<file path="src/rtl/number_ram_arbiter.sv">
// number_ram_arbiter: two-port fixed-priority RAM arbiter with port-1 starvation guard
module number_ram_arbiter #(
  parameter int DATA_WIDTH   = 8,
  parameter int ADDR_WIDTH   = 16,
  parameter int STARVE_LIMIT = 15
) (
  input  logic                  clk,
  input  logic                  reset,
  input  logic                  req0,
  input  logic [ADDR_WIDTH-1:0] addr0,
  output logic                  gnt0,
  output logic                  rsp_valid0,
  input  logic                  req1,
  input  logic                  we1,
  input  logic [ADDR_WIDTH-1:0] addr1,
  input  logic [DATA_WIDTH-1:0] wdata1,
  output logic                  gnt1,
  output logic                  rsp_valid1,
  output logic [DATA_WIDTH-1:0] rsp_data,
  output logic                  ram_en,
  output logic                  ram_we,
  output logic [ADDR_WIDTH-1:0] ram_addr,
  output logic [DATA_WIDTH-1:0] ram_data_i,
  input  logic [DATA_WIDTH-1:0] ram_data_o,
  output logic [15:0]           conflict_cnt
);
  logic [7:0]  starve_cnt_q, starve_cnt_d;
  logic [15:0] conflict_cnt_q, conflict_cnt_d;
  logic        rsp_valid0_q, rsp_valid1_q;
  logic        starve_flag;
  // Grant selection, RAM mux and next-state for the counters
  always_comb begin
    starve_flag    = starve_cnt_q == 8'(STARVE_LIMIT);
    gnt1           = req1 & (~req0 | starve_flag);
    gnt0           = req0 & ~gnt1;
    ram_en         = gnt0 | gnt1;
    ram_we         = gnt1 & we1;
    ram_addr       = gnt1 ? addr1 : gnt0 ? addr0 : '0;
    ram_data_i     = gnt1 ? wdata1 : '0;
    starve_cnt_d   = (req1 & ~gnt1) ? starve_cnt_q + 8'd1 : 8'd0;
    conflict_cnt_d = (req0 & req1 & ~&conflict_cnt_q) ? conflict_cnt_q + 16'd1 : conflict_cnt_q;
  end
  // Response strobes trail the grant by one cycle; reset drops any in-flight response
  always_ff @(posedge clk or posedge reset) begin
    if (reset) begin
      starve_cnt_q   <= '0;
      conflict_cnt_q <= '0;
      rsp_valid0_q   <= 1'b0;
      rsp_valid1_q   <= 1'b0;
    end else begin
      starve_cnt_q   <= starve_cnt_d;
      conflict_cnt_q <= conflict_cnt_d;
      rsp_valid0_q   <= gnt0;
      rsp_valid1_q   <= gnt1;
    end
  end
  assign rsp_valid0   = rsp_valid0_q;
  assign rsp_valid1   = rsp_valid1_q;
  assign rsp_data     = ram_data_o;
  assign conflict_cnt = conflict_cnt_q;
endmodule

</file>
<file path="config.mk">
export PLATFORM = asap7
export DESIGN_NAME = number_ram_arbiter
export DESIGN_NICKNAME = d
export VERILOG_FILES = /design/src/rtl/number_ram_arbiter.sv
export SDC_FILE = /design/constraint.sdc
export NUM_CORES = 1
export LEC_CHECK = 0
export ABC_AREA = 1
export BUFFER_PORTS_ARGS = -buffer_cell BUFx4_ASAP7_75t_R
export CAP_MARGIN = 20
export CORE_MARGIN = 1.5
export CORE_UTILIZATION = 40
export CORNER = TC
export DETAILED_ROUTE_END_ITERATION = 7
export HOLD_SLACK_MARGIN = 5.0
export PLACE_DENSITY_LB_ADDON = 0.08
export SYNTH_ARGS = -nofsm -noshare
export SYNTH_HDL_FRONTEND = slang
export SYNTH_SLANG_ARGS = --single-unit
</file>
<file path="constraint.sdc">
# times in ps, capacitances in fF
create_clock -name clk -period 360 [get_ports clk]
set_input_delay 36 -clock clk [delete_from_list [all_inputs] [get_ports clk]]
set_output_delay 36 -clock clk [all_outputs]
set_load 1 [all_outputs]
</file>
==> impl_metrics.json, run 1 <==
{
  "post-route-period-util_pct": 97.2,
  "cell_internal_pwr_mw": 0.145,
  "clock_power_share_pct": 19.4,
  "min_path_type": "primary input to register",
  "p_per_area_nw_per_um2": 5480,
  "timing.clock.skew_ps": 4.86,
  "area_growth_syn_to_layout_pct": 43.3,
  "grt_remaining_overflow": 0,
  "pin_count": 107,
  "floorplan.initialDensity_pct": 41.8,
  "drv_cap": 0,
  "htree_levels": 1,
  "rrSetupSlack_ps": 70,
  "worstMarginPinSlew_ps": 220,
  "timing.critical_path.to_type": "primary output",
  "rsz_0062_raised_after_global_routing": "yes",
  "std_cell_rows": 30,
  "synthArstFlopShare_pct": 100,
  "clock_tree.root_cell": "BUFx2_ASAP7_75t_R",
  "via_count": 2241,
  "drive_above_1_share_pct": 38.1,
  "timing.hold.worst.start": "req0",
  "clk_path_buf_depth": 2,
  "outcome": "complete, no violations",
  "data_required_time_of_the_worst_path_ps": 324,
  "clock_sink_count": 26,
  "dpl.hpwl_um": 544,
  "post_synth.cell_area_avg_um2": 0.120,
  "io_buffers": 90,
  "min_period_ps": 350,
  "hold_end": "rsp_valid0",
  "post_layout_nonfiller_instances": 414,
  "setup_viol_count_final": 0,
  "die_y_um": 11.4,
  "pin_count_of_the_biggest_net_entering_global_routing": 27,
  "worstPathMaxFanout": 17,
  "placed_cell_area_um2": 39.7,
  "final-max-slew-violation-count": 0,
  "core_um2": 68.2,
  "power.ir.vdd_worst_mv": 1.87,
  "drc": 0,
  "antenna_cells": 0,
  "yosys_warnings": 1,
  "clock.fmax_ghz": 2.86,
  "final_hold_viols": 0,
  "mappedNetlistArea_um2": 28.5,
  "cts.hold.buffers_added": 0,
  "drtAntennaViolNets": 0,
  "mostFrequentLayoutCells": "90 x BUFx4_ASAP7_75t_R, 61 x INVx1_ASAP7_75t_R, 26 x DFFASRHQNx1_ASAP7_75t_R, 26 x TIEHIx1_ASAP7_75t_R, 23 x NAND2x1_ASAP7_75t_R",
  "reported_net_switching_power_mw": 0.0786,
  "seq_area_frac_synth_pct": 34.6,
  "startpoint_type": "register",
  "fin_setup_tns_ps": 0,
  "finish.net_count": 408,
  "firstDrtPassIters": 3,
  "place_congestion": 0.562,
  "cp_data_arrival_time_ps": 314,
  "regToRegEndpoint": "conflict_cnt[1]",
  "netlist-cell-type-count": 25,
  "grt_pass1_wl_mm": 1.05,
  "cts_tree": "built",
  "report.power.total_mw": 0.224,
  "drt_via_density": 5.41,
  "cts.clk_slew.worst_paths_ps": 44,
  "power.sequential.fraction_pct": 35.9,
  "post-route-cell-area_um2": 40.9,
  "fp.dieW_um": 11.4,
  "drt-initial-drc-count": 35,
  "worstRegToRegCells": 8,
  "combinationalPowerShare_pct": 44.8,
  "timing.setup.critical_path_class": "register to primary output",
  "first_global_vias": 2199,
  "mostFrequentLayoutCell": "BUFx4_ASAP7_75t_R",
  "leakagePower_nw": 34.1,
  "whs_path_depth": 4,
  "rr_startpoint": "conflict_cnt[8]",
  "avgRoutedWirePerCell_um": 1.56,
  "relative_slew_margins_pct": 31.3,
  "cts_inserted_buffers": 3,
  "ys_seq_elements": 26,
  "insertion_delay_ps": 51,
  "synthesis.instances": 237,
  "finalWirelength_um": 646,
  "post-place-cells": 402,
  "fraction_of_the_core_area_covered_by_cells_at_the_end_of_the_flow_pct": 59.9,
  "synthFlopType": "DFFASRHQNx1_ASAP7_75t_R",
  "sw_frac_of_total_pct": 35.1,
  "grt_use_total_pct": 5.98,
  "die_area_um2": 131
}
cells by family (layout without fill, tap and decap cells):
logic type / count (synthesis) / after routing / synth area share (%)
and+or+nand+nor: 87 / 87 / 30.1
buffers and inverters: 77 / 169 / 13.9
AOI/OAI and AO/OA: 38 / 38 / 16.8
DFF: 26 / 26 / 34.6
xor gates and xnor gates: 8 / 8 / 4.50
other: 1 / 26 / 0.153
worst max path at each step:
stage	from	endpoint	slack, ps	cells after the start
final	starve_cnt_q[1]	gnt1	10	8
after global routing	starve_cnt_q[1]	gnt1	-2	8
after CTS	starve_cnt_q[1]	ram_addr[14]	6	9
after detailed placement	starve_cnt_q[0]	gnt1	43	8
after global placement	starve_cnt_q[0]	gnt1	45	8
after floorplan	starve_cnt_q[0]	ram_addr[10]	57	8
area by class of cell:
cell class	instances	area [µm²]
Inverter	65	2.90
Timing Repair Buffer	100	10.2
Tie cell	26	1.14
Fill cell	386	27.4
Tap cell	60	1.75
Multi-Input combinational cell	133	14.7
Clock buffer	4	0.394
Sequential cell	26	9.86
registers in the layout (all words and copies together) (netlist names):
name          flops
conflict_cnt     16
rsp_valid0        1
rsp_valid1        1
starve_cnt_q      8
power groups by stage:
| stage | clock (mW) | sequential [mW] | combinational, mW |
|---|---|---|---|
| 2_1_floorplan | 0 | 0.0818 | 0.0601 |
| 3_3_place_gp | 0 | 0.0831 | 0.0992 |
| 3_5_place_dp | 0 | 0.0831 | 0.0995 |
| 4_1_cts | 0.0452 | 0.0806 | 0.102 |
| 5_1_grt | 0.0464 | 0.0815 | 0.107 |
| 6_report | 0.0434 | 0.0803 | 0.100 |
cell usage after synthesis, types with 2 or more instances:
library cell              n  area (µm²)
AND2x2_ASAP7_75t_R        8       0.700
AND3x1_ASAP7_75t_R       18        1.57
AO21x1_ASAP7_75t_R        2       0.175
AOI21x1_ASAP7_75t_R      11        1.28
BUFx2_ASAP7_75t_R        11       0.802
DFFASRHQNx1_ASAP7_75t_R  26        9.86
INVx1_ASAP7_75t_R        61        2.67
INVx2_ASAP7_75t_R         4       0.233
NAND2x1_ASAP7_75t_R      23        2.01
NAND2x2_ASAP7_75t_R       3       0.437
NAND3x1_ASAP7_75t_R       5       0.802
NOR2x1_ASAP7_75t_R       20        1.75
NOR2x2_ASAP7_75t_R        3       0.437
NOR3x1_ASAP7_75t_R        3       0.481
OA21x2_ASAP7_75t_R        3       0.306
OAI21x1_ASAP7_75t_R       5       0.583
OAI22x1_ASAP7_75t_R      16        2.33
XOR2x2_ASAP7_75t_R        8        1.28
per-layer routing:
layer	up-vias	GRT usage, %	routed length, µm
M7	-	0	0
M6	0	0.0472	0
M5	2	2.25	28
M4	39	6.22	130
M3	135	10.2	261
M2	1139	11.1	225
M1	926	-	-
metrics by stage:
| step | worst slack [ps] | hold WS (ps) |
|---|---|---|
| 6_report | 10.1 | 31.2 |
| 5_1_grt | -2.06 | 30.6 |
| 4_1_cts | 6.28 | 28.5 |
| 3_5_place_dp | 42.9 | 56.3 |
| 3_3_place_gp | 45.1 | 55.3 |
| 2_1_floorplan | 56.6 | 53.6 |
worst max-delay path, stage by stage (launching register included):
cell and delay, ps:
DFFASRHQNx1_ASAP7_75t_R 75, NOR2x2_ASAP7_75t_R 21, NAND2x2_ASAP7_75t_R 19, NOR2x2_ASAP7_75t_R 15, AO21x2_ASAP7_75t_R 33, NAND2x2_ASAP7_75t_R 16, BUFx6f_ASAP7_75t_R 31, INVx1_ASAP7_75t_R 17
BUFx4_ASAP7_75t_R 29
timing repair:
item,in CTS,in global routing
pin swaps,1,3
setup endpoints to repair,18,17
setup buffers,4,4
resized for setup,3,0
Note: power is estimated with default switching activity, not from simulation.
==> run 2, diff against run 1 <==
- CORE_UTILIZATION: 40 -> 35
==> run 2 against run 1 <==
Die area grew 10%. Sequential power about the same. Cell count rose by 0.72%. Non-clock buffer count unchanged. Flip-flop and latch count unchanged. Register-to-register slack lost 2 ps.
==> impl_metrics.json, run 2 (synthesis results as in run 1) <==
{
  "leakagePower_nw": 34.1,
  "fraction_of_the_core_area_covered_by_cells_at_the_end_of_the_flow_pct": 53.0,
  "crit_path_top_delay_cell": "DFFASRHQNx1_ASAP7_75t_R",
  "finalWirelength_um": 663,
  "worstSetupEndpoint": "ram_addr[15]",
  "cts.clk_slew.worst_paths_ps": 43,
  "first_global_vias": 2242,
  "core_um2": 77.4,
  "cp_data_arrival_time_ps": 311,
  "worstMarginPinSlew_ps": 221,
  "cts_inserted_buffers": 3,
  "m4RoutedLength_um": 140,
  "drv_cap": 0,
  "die_y_um": 12.0,
  "pin_count_of_the_biggest_net_entering_global_routing": 27,
  "clock_sink_count": 26,
  "outcome": "complete, no violations",
  "io_buffers": 90,
  "grt_remaining_overflow": 0,
  "post-route-period-util_pct": 96.4,
  "fp.dieW_um": 12.0,
  "drtAntennaViolNets": 0,
  "timing.clock.skew_ps": 5.38,
  "clk_path_buf_depth": 2,
  "antenna_cells": 0,
  "relative_slew_margins_pct": 30.9,
  "whs_path_depth": 4,
  "insertion_delay_ps": 51,
  "dpl.hpwl_um": 551,
  "drt_via_density": 5.45,
  "final-max-slew-violation-count": 0,
  "worstSetupStartpoint": "starve_cnt_q[1]",
  "timing.setup.critical_path_class": "register to primary output",
  "nFillCells": 456,
  "power.ir.vdd_worst_mv": 1.77,
  "pin_count": 107,
  "data_required_time_of_the_worst_path_ps": 324,
  "max_stage_delay_ps": 75,
  "htree_levels": 1,
  "clock.fmax_ghz": 2.88,
  "avgRoutedWirePerCell_um": 1.59,
  "drive_above_1_share_pct": 38.0,
  "place_congestion": 0.547,
  "floorplan.initialDensity_pct": 36.8,
  "startpoint_type": "register",
  "post-route-cell-area_um2": 41.0,
  "rrSetupSlack_ps": 68,
  "timing.critical_path.cells": "NOR2x2 -> NAND2x2 -> NOR2x2 -> AO21x2 -> NAND2x2 -> NAND2x2 -> BUFx6f -> OAI22x1 -> BUFx4",
  "timing.critical_path.to_type": "primary output",
  "drc": 0,
  "mostFrequentLayoutCells": "82 x BUFx4_ASAP7_75t_R, 61 x INVx1_ASAP7_75t_R, 26 x DFFASRHQNx1_ASAP7_75t_R, 26 x TIEHIx1_ASAP7_75t_R, 23 x NAND2x1_ASAP7_75t_R",
  "wl_m3_um": 258,
  "worstPathMaxFanout": 7,
  "die_area_um2": 145,
  "drt-initial-drc-count": 61,
  "min_period_ps": 347,
  "flip_flop_count_of_the_largest_register_after_layout": 16,
  "final_hold_viols": 0,
  "m2_length_um": 234,
  "grt_use_total_pct": 5.56,
  "rr_startpoint": "conflict_cnt[7]",
  "cts.hold.buffers_added": 0,
  "finish.net_count": 408,
  "grt_pass1_wl_mm": 1.08,
  "mostFrequentLayoutCell": "BUFx4_ASAP7_75t_R",
  "area_growth_syn_to_layout_pct": 43.9,
  "setup_viol_count_final": 0,
  "clock_tree.root_cell": "BUFx2_ASAP7_75t_R",
  "holdWs_ps": 30.0,
  "via_count": 2274,
  "min_path_type": "primary input to register",
  "path_common_cell": "NAND2x2_ASAP7_75t_R",
  "placed_cell_area_um2": 39.8,
  "worstRegToRegCells": 8,
  "std_cell_rows": 32,
  "firstDrtPassIters": 3,
  "cts_tree": "built",
  "p_per_area_nw_per_um2": 5260,
  "regToRegEndpoint": "conflict_cnt[4]"
}
-- run 2: cell types whose count changed in the layout (fill, tap and decap cells not counted) --
| cell | change |
|---|---|
| BUFx4_ASAP7_75t_R | -8 |
| BUFx4f_ASAP7_75t_R | +8 |
| BUFx3_ASAP7_75t_R | -2 |
| BUFx6f_ASAP7_75t_R | +2 |
| BUFx8_ASAP7_75t_R | -1 |
-- run 2: report_power, final --
part / switching [mW] / internal, mW / leakage [nW]
clock: 0.0246 / 0.00877 / 0.205
sequential: 0.0105 / 0.0701 / 4.09
combinational: 0.0440 / 0.0579 / 29.8
total: 0.0790 / 0.137 / 34.1
-- run 2: cell type report --
class	instances	area [µm²]	share of cell area [%]
Multi-Input combinational cell	133	14.7	35.7
Timing Repair Buffer	100	10.4	25.4
Sequential cell	26	9.86	24.0
Inverter	65	2.90	7.07
Tap cell	64	1.87	4.55
Tie cell	26	1.14	2.77
Clock buffer	3	0.219	0.533
-- run 2: through the flow --
step	setup WS, ps	power, mW	setup TNS [ps]	instances
6_report	13.0	0.216	0	417
4_1_cts	0.427	0.217	0	413
5_1_grt	-0.240	0.226	-0.282	417
2_1_floorplan	56.6	0.142	0	262
3_3_place_gp	44.2	0.183	0	406
3_5_place_dp	41.1	0.183	0	406
-- run 2: critical path: cells and delay by family (launching register included) --
family | cells | cell delay (ps)
compound gates | 2 | 45
buf+inv | 2 | 52
flops | 1 | 75
simple gates | 5 | 86
-- run 2: worst min-delay path by stage --
stage                          start               end  slack, ps
global placement    conflict_cnt[15]  conflict_cnt[15]         55
global route                    req0        rsp_valid0         30
finish                          req0        rsp_valid0         30
detailed placement  conflict_cnt[15]  conflict_cnt[15]         55
floorplan           conflict_cnt[15]  conflict_cnt[15]         54
CTS                             req0        rsp_valid0         30
-- run 2: timing repair --
action                     CTS  global route
setup endpoints to repair   18            17
cloned                       0             1
resized for setup            2            12
pin swaps                    1             3
setup buffers                4             3
-- run 2: routing by layer --
layer	vias to the layer above	track usage, %	part of all wire [%]
M1	925	-	-
M2	1167	10.7	35
M3	138	8.95	39
M4	40	6.08	21
M5	4	2.06	4.5
M6	0	0.0852	0
M7	-	0	0
